--- config.mk ---
export PLATFORM = ihp-sg13g2
export DESIGN_NAME = sum_uart_rx
export DESIGN_NICKNAME = d
export VERILOG_FILES = /design/src/rtl/sum_uart_pkg.sv /design/src/rtl/sync2.sv /design/src/rtl/sum_uart_rx.sv
export SDC_FILE = /design/constraint.sdc
export NUM_CORES = 1
export LEC_CHECK = 0
export BUFFER_PORTS_ARGS = -buffer_cell sg13g2_buf_2
export CAP_MARGIN = 20
export CORE_MARGIN = 30
export CORE_UTILIZATION = 50
export DETAILED_ROUTE_END_ITERATION = 10
export GPL_TIMING_DRIVEN = 0
export MAX_ROUTING_LAYER = Metal4
export PLACE_DENSITY = 0.7
export SLEW_MARGIN = 20
export SYNTH_ARGS = -nofsm -noshare
export SYNTH_HDL_FRONTEND = slang
export SYNTH_SLANG_ARGS = --single-unit
export TNS_END_PERCENT = 30
--- constraint.sdc ---
create_clock -name clk -period 1.3 [get_ports clk]
set_input_delay 0.13 -clock clk [delete_from_list [all_inputs] [get_ports clk]]
set_output_delay 0.13 -clock clk [all_outputs]
set_load 0.1 [all_outputs]
--- src/rtl/sum_uart_pkg.sv ---
`default_nettype none
// ============================================================================
//  Module      : sum_uart_pkg
//  Description : Shared definitions for the sum-latch UART (RX and TX side):
//                receiver FSM state encoding, frame geometry constants and
//                the clocks-per-bit helper.
//  Revision    : 1.0  initial release
// ============================================================================
package sum_uart_pkg;

    // Frame geometry shared with the transmitter: 1 start + 8 data + 1 stop.
    localparam int   FRAME_BITS = 10;
    localparam int   DATA_BITS  = 8;
    localparam logic IDLE_LEVEL = 1'b1;

    typedef enum logic [2:0] {
        IDLE  = 3'd0,
        START = 3'd1,
        DATA  = 3'd2,
        STOP  = 3'd3,
        BREAK = 3'd4
    } rx_state_t;

    // Clocks per bit period (integer division, truncating).
    function automatic int clks_per_bit(input int clk_freq, input int baud);
        return clk_freq / baud;
    endfunction

endpackage
`default_nettype wire

--- src/rtl/sync2.sv ---
`default_nettype none
// ============================================================================
//  Module      : sync2
//  Description : Two-flop synchroniser for a single asynchronous input.
//                Both flops reset to INIT so an idle-high line does not
//                produce a spurious edge when reset is released.
//  Ports       : clk  - system clock
//                rst  - synchronous active-high reset
//                i_d  - asynchronous input
//                o_q  - synchronised output (two clocks of latency)
//  Revision    : 1.0  initial release
// ============================================================================
module sync2 #(
    parameter logic INIT = 1'b1
) (
    input  logic clk,
    input  logic rst,
    input  logic i_d,
    output logic o_q
);

    logic r_meta;
    logic r_sync;

    always_ff @(posedge clk) begin
        if (rst) begin
            r_meta <= INIT;
            r_sync <= INIT;
        end else begin
            r_meta <= i_d;
            r_sync <= r_meta;
        end
    end

    assign o_q = r_sync;

endmodule
`default_nettype wire

--- src/rtl/sum_uart_rx.sv ---
`default_nettype none
// ============================================================================
//  Module      : sum_uart_rx
//  Description : 8N1 UART receiver. Synchronises the serial line, detects a
//                start bit, samples each bit mid-period and emits the byte
//                with a one-cycle valid strobe. A low stop bit raises a
//                one-cycle framing-error strobe and the receiver then waits
//                for the line to return high before hunting for a new start.
//  Ports       : clk        - system clock
//                reset      - synchronous active-high reset
//                uart_rxd   - asynchronous serial input, idle high
//                rx_data    - last good byte, LSB = first data bit
//                rx_valid   - one-cycle pulse when rx_data is updated
//                frame_err  - one-cycle pulse when the stop bit samples low
//                rx_busy    - high whenever the receiver is not idle
//  Revision    : 1.0  initial release
// ============================================================================
module sum_uart_rx #(
    parameter int CLK_FREQ = 10_000_000,
    parameter int BAUD     = 9600
) (
    input  logic       clk,
    input  logic       reset,
    input  logic       uart_rxd,
    output logic [7:0] rx_data,
    output logic       rx_valid,
    output logic       frame_err,
    output logic       rx_busy
);

    import sum_uart_pkg::*;

    localparam int N     = clks_per_bit(CLK_FREQ, BAUD);
    localparam int CNT_W = (N > 1) ? $clog2(N) : 1;

    // Terminal counts: half a bit to reach mid-start, a full bit thereafter.
    localparam logic [CNT_W-1:0] c_HALF_M1 = CNT_W'(N / 2 - 1);
    localparam logic [CNT_W-1:0] c_FULL_M1 = CNT_W'(N - 1);
    localparam logic [2:0]       c_LAST_BIT = 3'(DATA_BITS - 1);

    generate
        if (N < 4) begin : g_bad_n
            $error("sum_uart_rx: CLK_FREQ/BAUD must be at least 4");
        end
    endgenerate

    logic                 w_rxd_s;
    rx_state_t            r_state,  w_state_nxt;
    logic [CNT_W-1:0]     r_cnt,    w_cnt_nxt;
    logic [2:0]           r_bit,    w_bit_nxt;
    logic [DATA_BITS-1:0] r_shift,  w_shift_nxt;
    logic [DATA_BITS-1:0] r_data,   w_data_nxt;
    logic                 r_valid,  w_valid_nxt;
    logic                 r_ferr,   w_ferr_nxt;

    sync2 #(
        .INIT (IDLE_LEVEL)
    ) u_sync_rxd (
        .clk (clk),
        .rst (reset),
        .i_d (uart_rxd),
        .o_q (w_rxd_s)
    );

    always_ff @(posedge clk) begin
        if (reset) begin
            r_state <= IDLE;
            r_cnt   <= '0;
            r_bit   <= '0;
            r_shift <= '0;
            r_data  <= '0;
            r_valid <= 1'b0;
            r_ferr  <= 1'b0;
        end else begin
            r_state <= w_state_nxt;
            r_cnt   <= w_cnt_nxt;
            r_bit   <= w_bit_nxt;
            r_shift <= w_shift_nxt;
            r_data  <= w_data_nxt;
            r_valid <= w_valid_nxt;
            r_ferr  <= w_ferr_nxt;
        end
    end

    always_comb begin
        w_state_nxt = r_state;
        w_cnt_nxt   = r_cnt + CNT_W'(1);
        w_bit_nxt   = r_bit;
        w_shift_nxt = r_shift;
        w_data_nxt  = r_data;
        w_valid_nxt = 1'b0;
        w_ferr_nxt  = 1'b0;

        case (r_state)
            IDLE: begin
                w_cnt_nxt = '0;
                w_bit_nxt = '0;
                if (!w_rxd_s) begin
                    w_state_nxt = START;
                end
            end
            START: begin
                if (r_cnt == c_HALF_M1) begin
                    w_cnt_nxt   = '0;
                    // A line that is high again at mid-start was a glitch.
                    w_state_nxt = w_rxd_s ? IDLE : DATA;
                end
            end
            DATA: begin
                if (r_cnt == c_FULL_M1) begin
                    w_cnt_nxt   = '0;
                    w_shift_nxt = {w_rxd_s, r_shift[DATA_BITS-1:1]};
                    w_bit_nxt   = r_bit + 3'd1;
                    if (r_bit == c_LAST_BIT) begin
                        w_state_nxt = STOP;
                    end
                end
            end
            STOP: begin
                if (r_cnt == c_FULL_M1) begin
                    w_cnt_nxt = '0;
                    if (w_rxd_s) begin
                        w_data_nxt  = r_shift;
                        w_valid_nxt = 1'b1;
                        w_state_nxt = IDLE;
                    end else begin
                        w_ferr_nxt  = 1'b1;
                        w_state_nxt = BREAK;
                    end
                end
            end
            BREAK: begin
                // Hold off until the line idles so a stuck-low line is not
                // mistaken for a stream of zero bytes.
                w_cnt_nxt = '0;
                if (w_rxd_s) begin
                    w_state_nxt = IDLE;
                end
            end
            default: begin
                w_cnt_nxt   = '0;
                w_state_nxt = IDLE;
            end
        endcase
    end

    assign rx_data   = r_data;
    assign rx_valid  = r_valid;
    assign frame_err = r_ferr;
    assign rx_busy   = (r_state != IDLE);

endmodule
`default_nettype wire
--- ihp-sg13g2_excerpts/config.mk ---
# Some lines of ihp-sg13g2/config.mk
# A value set with ?= is a default, which the design's own settings replace.
export DONT_USE_CELLS += \
sg13g2_lgcp_1 \
sg13g2_sighold \
sg13g2_slgcp_1 \
sg13g2_dfrbp_2
export IO_PLACER_V ?= Metal2
export IO_PLACER_H ?= Metal3
export MIN_ROUTING_LAYER    ?= Metal2
export MAX_ROUTING_LAYER    ?= Metal5
--- ihp-sg13g2_excerpts/tech.lef ---
# Some lines of ihp-sg13g2/lef/sg13g2_tech.lef
LAYER Metal2
  TYPE ROUTING ;
  DIRECTION VERTICAL ;
  PITCH 0.48 ;
  WIDTH 0.20 ;
END Metal2
LAYER Metal3
  TYPE ROUTING ;
  DIRECTION HORIZONTAL ;
  PITCH 0.42 ;
  WIDTH 0.20 ;
END Metal3
LAYER Metal4
  TYPE ROUTING ;
  DIRECTION VERTICAL ;
  PITCH 0.48 ;
  WIDTH 0.20 ;
END Metal4
LAYER Metal5
  TYPE ROUTING ;
  DIRECTION HORIZONTAL ;
  PITCH 0.42 ;
  WIDTH 0.20 ;
END Metal5
# Some lines of ihp-sg13g2/lef/sg13g2_stdcell.lef
SITE CoreSite
  CLASS CORE ;
  SIZE 0.48 BY 3.78 ;
END CoreSite
--- ihp-sg13g2_excerpts/setRC.tcl ---
# Some lines of ihp-sg13g2/setRC.tcl
# Resistance in kohm and capacitance in pF, per um of wire. Final timing uses extracted values instead.
set_layer_rc -layer Metal2 -resistance 2.53519E-03 -capacitance 1.69121E-04
set_layer_rc -layer Metal3 -resistance 1.54329E-03 -capacitance 1.82832E-04
set_layer_rc -layer Metal4 -resistance 6.31424E-04 -capacitance 1.66454E-04
set_layer_rc -layer Metal5 -resistance 6.84051E-04 -capacitance 8.57431E-05
set_wire_rc -signal -resistance 2.07259E-03 -capacitance 1.73072E-04
set_wire_rc -clock -resistance 2.48603E-03 -capacitance 1.44812E-04
--- ihp-sg13g2_excerpts/cells.lib ---
/* Parts of the Liberty data used for synthesis and timing (excerpt, values as in the source). It
   holds, for a selection of cell families, the type with the most total area after synthesis (run
   1). Some cells of the worst setup path after synthesis (run 1) are included. Delay tables are
   given for some arcs of that path. Other cells, attributes and tables are omitted. */
/* ihp-sg13g2/lib/sg13g2_stdcell_typ_1p20V_25C.lib */
library (sg13g2_stdcell_typ_1p20V_25C) {
  delay_model : table_lookup;
  capacitive_load_unit (1,pf);
  leakage_power_unit : "1pW";
  time_unit : "1ns";
  voltage_unit : "1V";
  input_threshold_pct_fall : 50;
  input_threshold_pct_rise : 50;
  nom_temperature : 25;
  nom_voltage : 1.2;
  output_threshold_pct_fall : 50;
  output_threshold_pct_rise : 50;
  slew_lower_threshold_pct_fall : 20;
  slew_lower_threshold_pct_rise : 20;
  slew_upper_threshold_pct_fall : 80;
  slew_upper_threshold_pct_rise : 80;
  operating_conditions (sg13g2_stdcell_typ_1p20V_25C) {
    process : 1;
    temperature : 25;
    voltage : 1.2;
  }
  lu_table_template (TIMING_DELAY_7x7ds1) {
    variable_1 : input_net_transition;
    variable_2 : total_output_net_capacitance;
  }
  cell (sg13g2_a21oi_1) {
    area : 9.072;
    cell_leakage_power : 114.477;
    pin (Y) {
      direction : "output";
      function : "!((A1*A2)+B1)";
    }
    pin (A1) {
      direction : "input";
      capacitance : 0.00301392;
    }
    pin (A2) {
      direction : "input";
      capacitance : 0.00304949;
    }
    pin (B1) {
      direction : "input";
      capacitance : 0.00287829;
    }
  }
  cell (sg13g2_dfrbpq_1) {
    area : 48.9888;
    cell_leakage_power : 510.516;
    pin (Q) {
      direction : "output";
      function : "IQ";
    }
    pin (CLK) {
      direction : "input";
      capacitance : 0.00276968;
    }
    pin (D) {
      direction : "input";
      capacitance : 0.00141962;
    }
    pin (RESET_B) {
      direction : "input";
      capacitance : 0.00508666;
    }
    ff (IQ,IQN) {
      clear : "RESET_B'";
      clocked_on : "CLK";
      next_state : "D";
    }
  }
  cell (sg13g2_mux2_1) {
    area : 18.144;
    cell_leakage_power : 246.339;
    pin (X) {
      direction : "output";
      function : "(!S*A0)+(S*A1)";
    }
    pin (A0) {
      direction : "input";
      capacitance : 0.00278055;
    }
    pin (A1) {
      direction : "input";
      capacitance : 0.00288461;
    }
    pin (S) {
      direction : "input";
      capacitance : 0.00505031;
    }
  }
  cell (sg13g2_nand2_1) {
    area : 7.2576;
    cell_leakage_power : 81.2456;
    pin (Y) {
      direction : "output";
      function : "!(A*B)";
    }
    pin (A) {
      direction : "input";
      capacitance : 0.00288593;
    }
    pin (B) {
      direction : "input";
      capacitance : 0.00297812;
    }
  }
  cell (sg13g2_nand4_1) {
    area : 10.8864;
    pin (Y) {
      direction : "output";
      function : "!(A*B*C*D)";
      timing () {
        related_pin : "B";
        timing_sense : negative_unate;
        timing_type : combinational;
        cell_fall (TIMING_DELAY_7x7ds1) {
          index_1 ("0.0186, 0.0966, 0.174, 0.3294, 0.6408, 1.263, 2.5074");
          index_2 ("0.001, 0.0234, 0.039, 0.0648, 0.108, 0.18, 0.3");
          values ( \
            "0.0712232, 0.249198, 0.371532, 0.573904, 0.912287, 1.4768, 2.41725", \
            "0.0971045, 0.281225, 0.404159, 0.607289, 0.945852, 1.51009, 2.45048", \
            "0.115536, 0.311595, 0.435433, 0.638403, 0.97753, 1.54208, 2.48256", \
            "0.142168, 0.366828, 0.495835, 0.701153, 1.0408, 1.60588, 2.54714", \
            "0.179651, 0.458491, 0.602686, 0.821321, 1.16821, 1.73442, 2.67545", \
            "0.235331, 0.597597, 0.774187, 1.02576, 1.4034, 1.98936, 2.93715", \
            "0.322433, 0.80121, 1.02814, 1.34115, 1.78887, 2.44142, 3.4374" \
          );
        }
      }
    }
    pin (A) {
      direction : "input";
      capacitance : 0.00287103;
    }
    pin (B) {
      direction : "input";
      capacitance : 0.00301034;
    }
    pin (C) {
      direction : "input";
      capacitance : 0.00302907;
    }
    pin (D) {
      direction : "input";
      capacitance : 0.00299934;
    }
  }
  cell (sg13g2_nor2_1) {
    area : 7.2576;
    cell_leakage_power : 82.9235;
    pin (Y) {
      direction : "output";
      function : "!(A+B)";
    }
    pin (A) {
      direction : "input";
      capacitance : 0.00304068;
    }
    pin (B) {
      direction : "input";
      capacitance : 0.00291906;
    }
  }
  cell (sg13g2_nor2b_2) {
    area : 12.7008;
    pin (Y) {
      direction : "output";
      function : "!(A+!B_N)";
      timing () {
        related_pin : "B_N";
        timing_sense : positive_unate;
        timing_type : combinational;
        cell_rise (TIMING_DELAY_7x7ds1) {
          index_1 ("0.0186, 0.0966, 0.174, 0.3294, 0.6408, 1.263, 2.5074");
          index_2 ("0.001, 0.0468, 0.078, 0.1296, 0.216, 0.36, 0.6");
          values ( \
            "0.0785573, 0.213982, 0.30378, 0.452294, 0.700361, 1.11411, 1.80351", \
            "0.116584, 0.252127, 0.34221, 0.490906, 0.739416, 1.15316, 1.84362", \
            "0.14183, 0.278166, 0.368214, 0.51686, 0.765546, 1.17908, 1.86885", \
            "0.178896, 0.316831, 0.406917, 0.555457, 0.803968, 1.21797, 1.90772", \
            "0.230183, 0.372619, 0.462722, 0.611102, 0.859727, 1.27363, 1.96328", \
            "0.299348, 0.451771, 0.541562, 0.690273, 0.938432, 1.35275, 2.04218", \
            "0.39223, 0.563752, 0.653312, 0.801278, 1.05065, 1.46385, 2.15312" \
          );
        }
      }
    }
    pin (A) {
      direction : "input";
      capacitance : 0.00567165;
    }
    pin (B_N) {
      direction : "input";
      capacitance : 0.00268047;
    }
  }
}
Word level (Yosys, flattened, before mapping)
Index checks and enable logic that the tools add are counted.
{ "totals": {"regBits": 37, "elab_cells": 51} }
{ "classes": {"add_sub_neg": 2, "eq_ne": 13, "n_mux": 16, "bitwise": 2, "reduce_logical": 9} }
{ "ops": {"columns": ["cell", "n"], "rows": [
  ["$mux W3", 8],
  ["$mux W11", 2],
  ["$pmux W11 S2", 1],
  ["$pmux W3 S5", 1],
  ["$add A11 B1 Y11 const B", 1],
  ["$eq A11 B10 Y1 const B", 1],
  ["$eq A11 B11 Y1 const B", 1],
  ["$ne A2 B2 Y1 const B", 5],
  ["$eq A3 B2 Y1 const B", 2],
  ["$eq A3 B3 Y1 const B", 2],
  ["$pmux W3 S2", 1],
  ["$reduce_and A6 Y1", 1],
  ["$reduce_and A2 Y1", 2],
  ["$add A3 B1 Y3 const B", 1],
  ["$eq A3 B1 Y1 const B", 1],
  ["$logic_not A3 Y1", 1],
  ["$reduce_and A3 Y1", 1],
  ["$reduce_bool A3 Y1", 1],
  ["$reduce_or A3 Y1", 1],
  ["$mux W1", 2],
  ["$mux W2", 1],
  ["$ne A2 B1 Y1 const B", 1],
  ["$not A1 Y1", 2],
  ["$reduce_bool A2 Y1", 1],
  ["$reduce_or A2 Y1", 1]
]} }

Longest topological paths before layout
Gate-level depths: netlist (run 1).
{ "depth": {"depth_word": 4, "mapped_depth": 6, "ltp_nobuf": 5} }

Hierarchy
Synthesis (run 1) repeated with hierarchy kept, for this count alone.
{ "unflattened": {"hier_cells": 182, "hier_area_um2": 3396.5} }
{ "by_module_without_submodules": {"columns": ["module", "instances", "cells_per_inst", "area_each_um2"], "rows": [
  ["sum_uart_rx", 1, 177, 3273.1],
  ["sync2", 1, 5, 123.4]
]} }

Worst setup path after synthesis (run 1)
OpenSTA, ideal clock, no wires.
{ "synth_timing": {"path_type": "register to register", "startpoint": "register r_cnt[5]", "endpoint": "register r_data[0], in the netlist rx_data[0]", "arrival_ns": 0.980, "required_ns": 1.176, "slack_ns": 0.195, "path_stages_with_launch": 7, "path_buffers": 1, "path_cell_list": "dfrbpq_1 nor4_2 nor2b_2 nand4_1 buf_4 mux2_1 nor2b_1"} }
{ "synth_between": {"elab_chain_len": 2} }
{ "synth_lines": {"columns": ["item", "line_no", "text"], "rows": [
  ["start, declared", "sum_uart_rx.sv:49", "logic [CNT_W-1:0] r_cnt, w_cnt_nxt;"],
  ["start signal, assigned", "sum_uart_rx.sv:76", "r_cnt <= w_cnt_nxt;"],
  ["$eq A11 B11 Y1", "sum_uart_rx.sv:120", "if (r_cnt == c_FULL_M1) begin"],
  ["$reduce_and A3 Y1 (no source line)", null, null],
  ["end signal, assigned", "sum_uart_rx.sv:79", "r_data <= w_data_nxt;"],
  ["end, declared", "sum_uart_rx.sv:52", "logic [DATA_BITS-1:0] r_data, w_data_nxt;"]
]} }
No other way between the ends.
A chain may end at the register's enable or synchronous reset.

Final worst setup path (run 1)
{ "layout_timing": {"startpoint": "register r_cnt[6]", "endpoint": "register r_bit[0]"} }
{ "layout_between": {"elab_chain_len": 3} }
{ "layout_lines": {"columns": ["item", "line_no", "text"], "rows": [
  ["$eq A11 B11 Y1", "sum_uart_rx.sv:110", "if (r_cnt == c_FULL_M1) begin"],
  ["$ne A2 B2 Y1 (no source line)", null, null],
  ["$reduce_and A2 Y1 (no source line)", null, null],
  ["end signal, assigned", "sum_uart_rx.sv:77", "r_bit <= w_bit_nxt;"],
  ["end, declared", "sum_uart_rx.sv:50", "logic [2:0] r_bit, w_bit_nxt;"]
]} }
No other way between the ends.

Use of the excerpt's cells after synthesis (run 1)
{ "synth_cells_by_type": {"columns": ["lib_cell", "n", "total_area_um2"], "rows": [
  ["dfrbpq_1", 37, 1812.6],
  ["mux2_1", 9, 163.3],
  ["nand2_1", 21, 152.4],
  ["nor2_1", 14, 101.6],
  ["a21oi_1", 10, 90.7],
  ["nand4_1", 5, 54.4],
  ["nor2b_2", 1, 12.7],
  ["other types (20)", 86, 899.9],
  ["all cells", 183, 3287.6]
]} }

Slew, load and delay along the worst setup path after synthesis (run 1)
OpenSTA, ideal clock, no wires.
{ "synth_launch": {"path_type": "register to register", "launch_clk_at_ns": 0.0000} }
{ "synth_arcs": {"columns": ["lib_cell", "pins", "edges", "input_slew_ns", "output_load_pF", "arc_delay_ns", "t_out_ns"], "rows": [
  ["dfrbpq_1", "CLK to Q", "rise to fall", 0.0000, 0.0171, 0.1848, 0.1848],
  ["nor4_2", "A to Y", "fall to rise", 0.0608, 0.0027, 0.1353, 0.3201],
  ["nor2b_2", "B_N to Y", "rise to rise", 0.0891, 0.0267, 0.1891, 0.5093],
  ["nand4_1", "B to Y", "rise to fall", 0.1304, 0.0036, 0.1267, 0.6359],
  ["buf_4", "A to X", "fall to fall", 0.0934, 0.0400, 0.1258, 0.7617],
  ["mux2_1", "S to X", "fall to rise", 0.0466, 0.0023, 0.1315, 0.8933],
  ["nor2b_1", "B_N to Y", "rise to rise", 0.0479, 0.0014, 0.0869, 0.9801]
]} }
{ "synth_path_end": {"arrival_ns": 0.9801, "required_ns": 1.1755, "slack_ns": 0.1954} }

==> metrics.md, run 1 <==
| Metric | Value |
|---|---|
| First-iteration detailed-routing DRC count | between 100 and 150 |
| Largest net degree at the start of global routing | 9 |
| Worst ir drop on vdd | just under 0.007 V |
| Slew @ Worst Pin | 229 ps |
| Number of diodes | 0 |
| Last weighted congestion value of the routability-driven placer | about 0.59 |
| Startpoint-to-endpoint class of the critical path | reg -> reg |
| Max Root-Sink Buffers | 2 |
| Core Rows | 21 |
| Longest individual stage delay on the worst path | approximately 200 ps |
| DIE AREA | approximately 20000 um^2 |
| Pins over their fanout limit | 0 |
| Clock transition at the register clock pins on the worst setup and hold paths after CTS | roughly 40 ps |
| Top cells by instance count after synthesis | sg13g2_dfrbpq_1, sg13g2_nand2_1, sg13g2_nand3_1 |
| Worst Path Max Fanout | 5 |
| Final Slew Violations | 0 |
| Power density of the placed cells | around 530 nW/um^2 |
| Endpoint class of the critical path | flip-flop |
| Detailed Route WL | between 5000 and 6000 um |
| Post-synth cell types | 27 |
| Worst path arrival time | 1350 ps |
| Final hold violations | 0 |
| Starting utilization of the core area | between 50% and 60% |
| Max Cap Viol | 0 |
| Switching power share of the total | around 14% |
| Remaining antenna violation count after routing | 0 |
| Worst skew pair latency | roughly 220 ps |
| Leading cell types by total area after synthesis | sg13g2_dfrbpq_1, sg13g2_mux2_1, sg13g2_nand2_1 |
| Register area share after synthesis | between 50% and 60% |
| Overall die width | approximately 140 um |
| IO buf count | 12 |
| Clock Tree Root | sg13g2_buf_4 |
| Layout cell share with drive strength beyond 1 | 16.5% |
| Synthesized area per cell | ~18 um^2 |
| Worst min path class | in -> reg |
| Worst relative slew slack | 90.9% |
| Net switching power figure | just under 0.0003 W |
| Vias per cell | 5.44 |
| Max Freq | approximately 800 MHz |
| Std-Cell Core Area | about 6400 um^2 |
| Vias post-DR | approximately 1.4k |
| Most used flip-flop cell after synthesis | sg13g2_dfrbpq_1 |
| Total clock buffers created by CTS | 9 |
| Post-route total power | 0.00211 W |
| Relative area change from synthesis to final layout | 22.1% |
| Yosys warnings | 1 |
| Tap Cells | 0 |
| Internal power consumption | about 0.0018 W |
| Number of buffers inserted for hold repair after clock tree synthesis | 0 |
| Number of primary I/O pins | 14 |
| Number of search-and-repair iterations in the first detailed-routing pass | 4 |
| Tcrit/Tclk final | about 97% |
| Portion of total power attributed to combinational logic | about 2.5% |
| Number of synthesized register bits | 37 |
| Total of endpoints with negative setup slack in the final report | 0 |
| Post-synthesis cell area | 3290 um^2 |
| Setup clock skew after layout | around 3.9 ps |
| Filler Cells Inserted | ~350 |
| Wire length of the first global-routing pass | 8800 um |
| Cell taking the most area after synthesis | sg13g2_dfrbpq_1 |
| Library cell with the highest instance count after synthesis | sg13g2_dfrbpq_1 |
| Lkg Pwr | around 160 nW |
| Shortest period the worst path allows | approximately 1300 ps |
| Result of the run | finished, final reports clean |
| Synthesized netlist cell count | between 150 and 200 |
| Worst-path cell with the longest stage delay | sg13g2_dfrbpq_2 |
| Kind of start point of the critical path | flip-flop |
| Via count of the first global-routing pass | 1467 |
| Critical path cell sequence | nor4_2 -> nor2b_2 -> buf_8 -> buf_1 -> and2_1 -> mux2_1 -> a21oi_1 |
| Post-synth top area share | between 50% and 60% |
| Avg WL per Cell | approximately 21 um |
| Combined global-route utilization of all metal layers | under 10% |
| Die Y | approximately 140 um |
| Clock network power share | between 20% and 30% |
| Share of total power in sequential cells | around three quarters |
| Req. time, crit path | 1390 ps |
| Hold_ws | between 70 and 80 ps |
| Global-route congestion overflow total | 0 |
| Clock sink count | 37 |
| DRC violations left | 0 |
| Detailed Place HPWL | around 4000 um |
| Clock tree from TritonCTS | done |
| Total number of nets in the final design | around 260 |
| Number of levels the H-tree was split into | 3 |
| Initial antenna violation count | 0 |
registers in the layout (all words and copies together), names as in the netlist:
register / flops
frame_err: 1
r_bit: 3
r_cnt: 11
r_shift: 8
r_state: 3
rx_data: 8
rx_valid: 1
u_sync_rxd.o_q: 1
u_sync_rxd.r_meta: 1
per-stage QoR:
| step | area [um^2] | worst slack, ps | util [%] | cells | TNS [ps] |
|---|---|---|---|---|---|
| global placement | 3660 | 9.80 | 57.1 | 231 | 0 |
| floorplan | 3550 | 195 | - | 219 | 0 |
| global route | 4010 | -45.0 | 62.7 | 261 | -349 |
| finish | 4010 | 44.9 | 62.7 | 261 | 0 |
| CTS | 3920 | 3.48 | 61.2 | 255 | 0 |
| detailed placement | 3710 | -252 | 57.9 | 238 | -1820 |
cell usage in the layout, fill, tap and decap left out, drive strengths merged:
cell / synthesis / layout
buf: 9 / 48
tiehi: 1 / 37
dfrbpq: 37 / 37
nand2: 21 / 21
nand3: 15 / 15
nor2: 14 / 14
nor2b: 12 / 12
a21oi: 10 / 10
mux2: 9 / 9
nor3: 8 / 8
inv: 3 / 6
xnor2: 6 / 6
nand4: 5 / 5
nand2b: 5 / 5
nor4: 5 / 5
o21ai: 4 / 4
xor2: 4 / 4
or2: 3 / 3
nand3b: 3 / 3
and3: 3 / 3
and2: 2 / 2
a22oi: 2 / 2
or3: 2 / 2
worst max-delay path, delay by kind of cell (launching register included):
kind / cells / cell delay [ps]
AO/OA/AOI/OAI: 1 / 80
buffers and inverters: 2 / 210
flip-flops: 1 / 200
multiplexers: 1 / 170
AND/OR/NAND/NOR: 3 / 460
cell type report:
cell class                      instances  area, um^2  area share, %
Timing Repair Buffer                   30         281           7.01
Buffer                                  9         103           2.58
Clock inverter                          3        16.3          0.407
Multi-Input combinational cell        133        1370           34.2
Inverter                                3        16.3          0.407
Tie cell                               37         269           6.69
Sequential cell                        37        1820           45.4
Clock buffer                            9         131           3.25
timing repair:
item,4_1_cts,5_1_grt
cloned,0,0
resized for setup,9,13
setup buffers,5,6
pin swaps,1,5
endpoints found under the setup margin,19,22
path summary, 6_finish.rpt:
check / start / to / slack, ps / depth (start not counted)
worst max-delay path: r_cnt[6] / r_bit[0] / 40 / 7
worst min-delay path: uart_rxd / u_sync_rxd.r_meta / 70 / 2
worst max register to register: r_cnt[6] / r_bit[0] / 40 / 7
worst min register to register: u_sync_rxd.r_meta / u_sync_rxd.o_q / 290 / 1
power groups by stage:
| stage | clock network, W | logic, W | registers (W) |
|---|---|---|---|
| after global routing | 0.000564 | 0.0000586 | 0.00154 |
| after floorplan | 0 | 0.0000370 | 0.00156 |
| final | 0.000514 | 0.0000517 | 0.00154 |
| after global placement | 0 | 0.0000457 | 0.00156 |
| after CTS | 0.000528 | 0.0000502 | 0.00154 |
| after detailed placement | 0 | 0.0000491 | 0.00156 |
layer usage:
metal	vias to the layer above	wire [um]	global-route usage (%)
Metal5	-	0	-
Metal4	0	296	0.138
Metal3	45	2470	6.51
Metal2	600	2770	9.53
Metal1	776	-	-
logic make-up (layout without fill, tap and decap cells):
logic type,after synthesis,in the layout,share of synthesized area [%]
AO/OA/AOI/OAI,16,16,4.52
multiplexers,9,9,4.97
buffers and inverters,12,54,3.42
AND/OR/NAND/NOR,98,98,27.3
XOR/XNOR,10,10,4.42
flip-flops,37,37,55.1
other,1,37,0.221
No activity file was read; power rests on OpenSTA's default activity.
==> run 2: changes to the inputs <==
--- a/config.mk
+++ b/config.mk
@@ -8,11 +8,11 @@
 export BUFFER_PORTS_ARGS = -buffer_cell sg13g2_buf_2
 export CAP_MARGIN = 20
 export CORE_MARGIN = 30
-export CORE_UTILIZATION = 50
+export CORE_UTILIZATION = 58
 export DETAILED_ROUTE_END_ITERATION = 10
 export GPL_TIMING_DRIVEN = 0
 export MAX_ROUTING_LAYER = Metal4
-export PLACE_DENSITY = 0.7
+export PLACE_DENSITY = 0.83
 export SLEW_MARGIN = 20
 export SYNTH_ARGS = -nofsm -noshare
 export SYNTH_HDL_FRONTEND = slang
==> metrics.md, run 2 (synthesis results as in run 1) <==
| Metric | Value |
|---|---|
| Result of the run | finished, final reports clean |
| Critical R2R Launch | r_cnt[5] |
| Final standard cell area without fillers | between 3000 and 4000 um^2 |
| Endpoint class of the critical path | flip-flop |
| Metal3 routed WL | 2270 um |
| Largest net degree at the start of global routing | 9 |
| Number of buffers inserted for hold repair after clock tree synthesis | 0 |
| Detailed Route WL | ~5400 um |
| Sequential standard cell area | ~1800 um^2 |
| RSZ-0062 raised after global routing | true |
| Via count of the first global-routing pass | approximately 1.4k |
| R2R Setup Slk | around 60 ps |
| Combined global-route utilization of all metal layers | 5.69% |
| Number of primary I/O pins | 14 |
| Final hold violations | 0 |
| Kind of start point of the critical path | flip-flop |
| Number of levels the H-tree was split into | 3 |
| Area of combinational cells with multiple inputs | ~1400 um^2 |
| Relative area change from synthesis to final layout | 20.9% |
| Critical Path Source | r_cnt[5] |
| Vias per cell | 5.55 |
| Final Slew Violations | 0 |
| Portion of total power attributed to combinational logic | ~2.5% |
| Worst path arrival time | between 1000 and 1500 ps |
| Filler Cells Inserted | between 200 and 250 |
| Termination of the worst setup path | r_shift[6] |
| Clock sink count | 37 |
| Tap Cells | 0 |
| Std-Cell Core Area | 5380 um^2 |
| Overall die width | roughly 140 um |
| Metal2 routed wirelength after detailed routing | between 2000 and 3000 um |
| Critical path cell sequence | nor4_2 -> nor2b_2 -> buf_8 -> and3_2 -> buf_8 -> buf_4 -> nand3_1 -> a21oi_1 |
| Worst reg2reg endpoint | r_shift[6] |
| Pins over their fanout limit | 0 |
| Clock transition at the register clock pins on the worst setup and hold paths after CTS | 40 ps |
| Req. time, crit path | ~1400 ps |
| Worst-path cell with the longest stage delay | sg13g2_dfrbpq_2 |
| Total number of nets in the final design | 260 |
| Leading cell type in the layout, fill and taps excluded | sg13g2_tiehi |
| Clock Tree Root | sg13g2_buf_4 |
| Shortest period the worst path allows | 1240 ps |
| Number of flip-flops under the largest register name | 11 |
| Post-route total power | ~0.0021 W |
| Register with the most flip-flops | r_cnt |
| Max Cap Viol | 0 |
| Layout cell share with drive strength beyond 1 | 16.3% |
| Worst Path Max Fanout | 8 |
| Starting utilization of the core area | about three fifths |
| Clock network power share | 24.9% |
| Detailed-routed wire length on Metal4 | 235 um |
| Path depth of the worst reg2reg path | 8 |
| Total clock buffers created by CTS | 9 |
| Worst skew pair latency | about 230 ps |
| Lkg Pwr | 107 nW |
| Global-route congestion overflow total | 0 |
| Wire length of the first global-routing pass | about 8300 um |
| Tcrit/Tclk final | about 96% |
| Most common cell on crit path | sg13g2_buf_8 |
| Hold_ws | ~71 ps |
| Vias post-DR | between 1k and 1.5k |
| Clock tree from TritonCTS | done |
| Net switching power figure | ~0.00031 W |
| Die Y | 135 um |
| Worst relative slew slack | 89.8% |
| Number of search-and-repair iterations in the first detailed-routing pass | 4 |
| Commonest non-fill, non-tap cells in the layout | sg13g2_tiehi, sg13g2_dfrbpq_1, sg13g2_nand2_1 |
| Total of endpoints with negative setup slack in the final report | 0 |
| Share of total power in sequential cells | between 70 and 80% |
| Worst min path class | in -> reg |
| IO buf count | 12 |
| Setup clock skew after layout | 6.27 ps |
| Cell area reported after detailed placement | 3710 um^2 |
| Number of diodes | 0 |
| Longest individual stage delay on the worst path | approximately 200 ps |
| Avg WL per Cell | roughly 21 um |
| First-iteration detailed-routing DRC count | slightly below 90 |
| Initial antenna violation count | 0 |
| Max Root-Sink Buffers | 2 |
| Remaining antenna violation count after routing | 0 |
| Max Freq | 805 MHz |
| Core Rows | 19 |
| Power density of the placed cells | around 530 nW/um^2 |
| Detailed Place HPWL | roughly 3800 um |
| Last weighted congestion value of the routability-driven placer | about 0.57 |
| Internal power consumption | 0.00181 W |
| Worst ir drop on vdd | 0.00326 V |
| Slew @ Worst Pin | 256 ps |
| DRC violations left | 0 |
| Switching power share of the total | ~15% |
| DIE AREA | around 18000 um^2 |
| Startpoint-to-endpoint class of the critical path | reg -> reg |
## run 2: per-stage QoR
step / worst slack [ps] / utilization (%) / setup TNS, ps / cells
after floorplan: 195 / - / 0 / 219
after global placement: 47.5 / 68.0 / 0 / 231
after detailed placement: -206 / 69.0 / -1150 / 238
after CTS: 5.37 / 72.7 / 0 / 254
after global routing: -8.18 / 73.9 / -15.1 / 258
final: 58.3 / 73.9 / 0 / 258
## run 2: per-layer routing
metal / GRT usage (%) / share of wire [%]
Metal3: 6.44 / 42
Metal2: 10.3 / 54
Metal4: 0.127 / 4.3
Metal5: - / 0
## run 2: power groups by stage
stage                logic, W  registers [W]  clock network, W
floorplan           0.0000370        0.00156                 0
global placement    0.0000455        0.00156                 0
detailed placement  0.0000489        0.00156                 0
CTS                 0.0000499        0.00154          0.000535
global route        0.0000591        0.00154          0.000577
finish              0.0000526        0.00154          0.000528
## run 2: what timing repair did
action | CTS | global route
setup buffers | 4 | 4
endpoints found under the setup margin | 17 | 16
pin swaps | 1 | 9
gates resized for setup | 8 | 11
## run 2: how the worst min path moves through the flow
stage,from,endpoint,slack (ps),cells after the start
after floorplan,uart_rxd,u_sync_rxd.r_meta,240,1
after global placement,u_sync_rxd.r_meta,u_sync_rxd.o_q,270,1
after detailed placement,u_sync_rxd.r_meta,u_sync_rxd.o_q,280,1
after CTS,uart_rxd,u_sync_rxd.r_meta,60,2
after global routing,uart_rxd,u_sync_rxd.r_meta,60,2
final,uart_rxd,u_sync_rxd.r_meta,70,2
## run 2: cell type report
cell class              instances  area share (%)
clock buffers                   9            3.29
plain buffers                   9            2.42
flip-flops and latches         37            45.9
multi-input cells             133            34.5
repair buffers                 27            6.30
inverters                       3           0.411
clock inverters                 3           0.411
tie cells                      37            6.76
## run 2: critical path: cells and delay by family, from the launching register on
family	cells	cell delay [ps]
compound gates	1	80
buf+inv	3	280
flops	1	200
simple gates	4	540
==> run 3: changes to the inputs <==
--- a/config.mk
+++ b/config.mk
@@ -8,11 +8,11 @@
 export BUFFER_PORTS_ARGS = -buffer_cell sg13g2_buf_2
 export CAP_MARGIN = 20
 export CORE_MARGIN = 30
-export CORE_UTILIZATION = 58
+export CORE_UTILIZATION = 53
 export DETAILED_ROUTE_END_ITERATION = 10
 export GPL_TIMING_DRIVEN = 0
 export MAX_ROUTING_LAYER = Metal4
-export PLACE_DENSITY = 0.83
+export PLACE_DENSITY = 0.8
 export SLEW_MARGIN = 20
 export SYNTH_ARGS = -nofsm -noshare
 export SYNTH_HDL_FRONTEND = slang
==> constraint.sdc (replaced) <==
create_clock -name clk -period 1 [get_ports clk]
set_input_delay 0.1 -clock clk [delete_from_list [all_inputs] [get_ports clk]]
set_output_delay 0.1 -clock clk [all_outputs]
set_load 0.1 [all_outputs]
==> metrics.md, run 3 (synthesis results as in run 1) <==
| Metric | Value |
|---|---|
| Commonest non-fill, non-tap cells in the layout | sg13g2_tiehi, sg13g2_dfrbpq_1, sg13g2_buf_1 |
| Final hold violations | 0 |
| Overall die width | roughly 140 um |
| Worst relative slew slack | between 80% and 90% |
| Die Y | ~140 um |
| Worst skew pair latency | about 230 ps |
| Core Rows | 20 |
| Last weighted congestion value of the routability-driven placer | roughly 0.58 |
| Largest net degree at the start of global routing | 9 |
| Endpoint class of the critical path | flip-flop |
| Total clock buffers created by CTS | 9 |
| Final Slew Violations | 0 |
| Worst Path Max Fanout | 8 |
| Vias post-DR | between 1.5k and 2k |
| Worst slack at placement | -502 ps |
| Clock sink count | 37 |
| Power density of the placed cells | around 650 nW/um^2 |
| Startpoint-to-endpoint class of the critical path | reg -> reg |
| Std-Cell Core Area | 5910 um^2 |
| R2R Setup Slk | -270 ps |
| Total number of nets in the final design | ~280 |
| Number of search-and-repair iterations in the first detailed-routing pass | 4 |
| Clock Tree Root | sg13g2_buf_4 |
| DIE AREA | about 19000 um^2 |
| Number of buffers inserted for hold repair after clock tree synthesis | 0 |
| Shortest period the worst path allows | ~1300 ps |
| Tap Cells | 0 |
| Remaining antenna violation count after routing | 0 |
| Register with the most flip-flops | r_cnt |
| Number of levels the H-tree was split into | 3 |
| Metal2 routed wirelength after detailed routing | about 3800 um |
| Relative area change from synthesis to final layout | 34.3% |
| Max Cap Viol | 0 |
| DRC violations left | 0 |
| Kind of start point of the critical path | flip-flop |
| Number of primary I/O pins | 14 |
| Worst path arrival time | roughly 1400 ps |
| Wire length of the first global-routing pass | ~10000 um |
| Worst-case setup margin in the final layout | -266 ps |
| RSZ-0062 raised after global routing | true |
| Max Freq | between 700 and 800 MHz |
| Leading cell type in the layout, fill and taps excluded | sg13g2_tiehi |
| Clock tree from TritonCTS | done |
| Violated checks | negative setup slack |
| Metal3 routed WL | approximately 2600 um |
| Vias per cell | 5.73 |
| Detailed Route WL | approximately 6900 um |
| Detailed Place HPWL | 3900 um |
| Pins over their fanout limit | 0 |
| Worst min path class | in -> reg |
| Result of the run | finished with violations |
| Max Root-Sink Buffers | 2 |
| Detailed-routed wire length on Metal4 | 416 um |
| Global-route congestion overflow total | 0 |
| Total of endpoints with negative setup slack in the final report | 29 |
| Starting utilization of the core area | about 56% |
| Setup clock skew after layout | approximately 15 ps |
| Summed negative setup slack over all endpoints | -5930 ps |
| Layout cell share with drive strength beyond 1 | between 20% and 30% |
| Tcrit/Tclk final | 127% |
| Via count of the first global-routing pass | ~1.6k |
| Avg WL per Cell | 24.8 um |
| Clock transition at the register clock pins on the worst setup and hold paths after CTS | about 40 ps |
| Combined global-route utilization of all metal layers | 6.47% |
| First-iteration detailed-routing DRC count | ~110 |
| Number of diodes | 0 |
| Slew @ Worst Pin | 255 ps |
| Worst ir drop on vdd | ~0.014 V |
| Req. time, crit path | about 1100 ps |
| Lkg Pwr | around 120 nW |
| IO buf count | 12 |
| Initial antenna violation count | 0 |
| Number of flip-flops under the largest register name | 11 |
[run 3: cell count changes in the layout (fill, tap and decap cells not counted), sizes merged]
cell	delta
buf	+19
[run 3: final cells by class]
class | instances | area, um^2
buffer | 9 | 109
clock buffer | 13 | 160
timing repair buffer | 42 | 555
inverter | 3 | 21.8
clock inverter | 3 | 16.3
tie | 37 | 269
multi-input combinational | 133 | 1450
sequential | 37 | 1830
fill | 256 | 1500
[run 3: power breakdown]
group          total [W]  switching, W  internal (W)
combinational  0.0000909     0.0000602     0.0000306
clock           0.000752      0.000368      0.000384
sequential       0.00201    0.00000646       0.00200
[run 3: critical path: stages, from the launching register on]
cell and delay (ps):
sg13g2_dfrbpq_2 230, sg13g2_nand2b_1 110, sg13g2_nor4_2 150, sg13g2_buf_2 120, sg13g2_nand4_1 130, sg13g2_buf_4 150, sg13g2_mux2_1 150, sg13g2_nor2b_2 100
[run 3: worst paths after layout]
kind | start | end | cells after the start
setup reg to reg | r_cnt[4] | rx_data[4] | 7
hold reg to reg | u_sync_rxd.r_meta | u_sync_rxd.o_q | 1
hold / removal | uart_rxd | u_sync_rxd.r_meta | 2
setup / recovery | r_cnt[4] | rx_data[4] | 7
[run 3: per-stage QoR]
| stage | hold WS [ps] | power (W) | instances | cell area (um^2) | util (%) |
|---|---|---|---|---|---|
| floorplan | 205 | 0.00207 | 219 | 3550 | - |
| global placement | 265 | 0.00209 | 231 | 3660 | 61.9 |
| detailed placement | 266 | 0.00209 | 238 | 3710 | 62.8 |
| CTS | 34.8 | 0.00285 | 276 | 4290 | 72.6 |
| global route | 17.2 | 0.00293 | 277 | 4420 | 74.7 |
| finish | 41.6 | 0.00285 | 277 | 4420 | 74.7 |
[run 3: per-layer routing]
metal | GRT usage (%) | part of all wire [%]
Metal2 | 12.6 | 55
Metal5 | - | 0
Metal3 | 6.71 | 39
Metal4 | 0.0933 | 6.1
[run 3: timing repair]
action	4_1_cts	5_1_grt
pin swaps	21	7
setup buffers	22	1
resized for setup	39	19
endpoints found under the setup margin	30	35
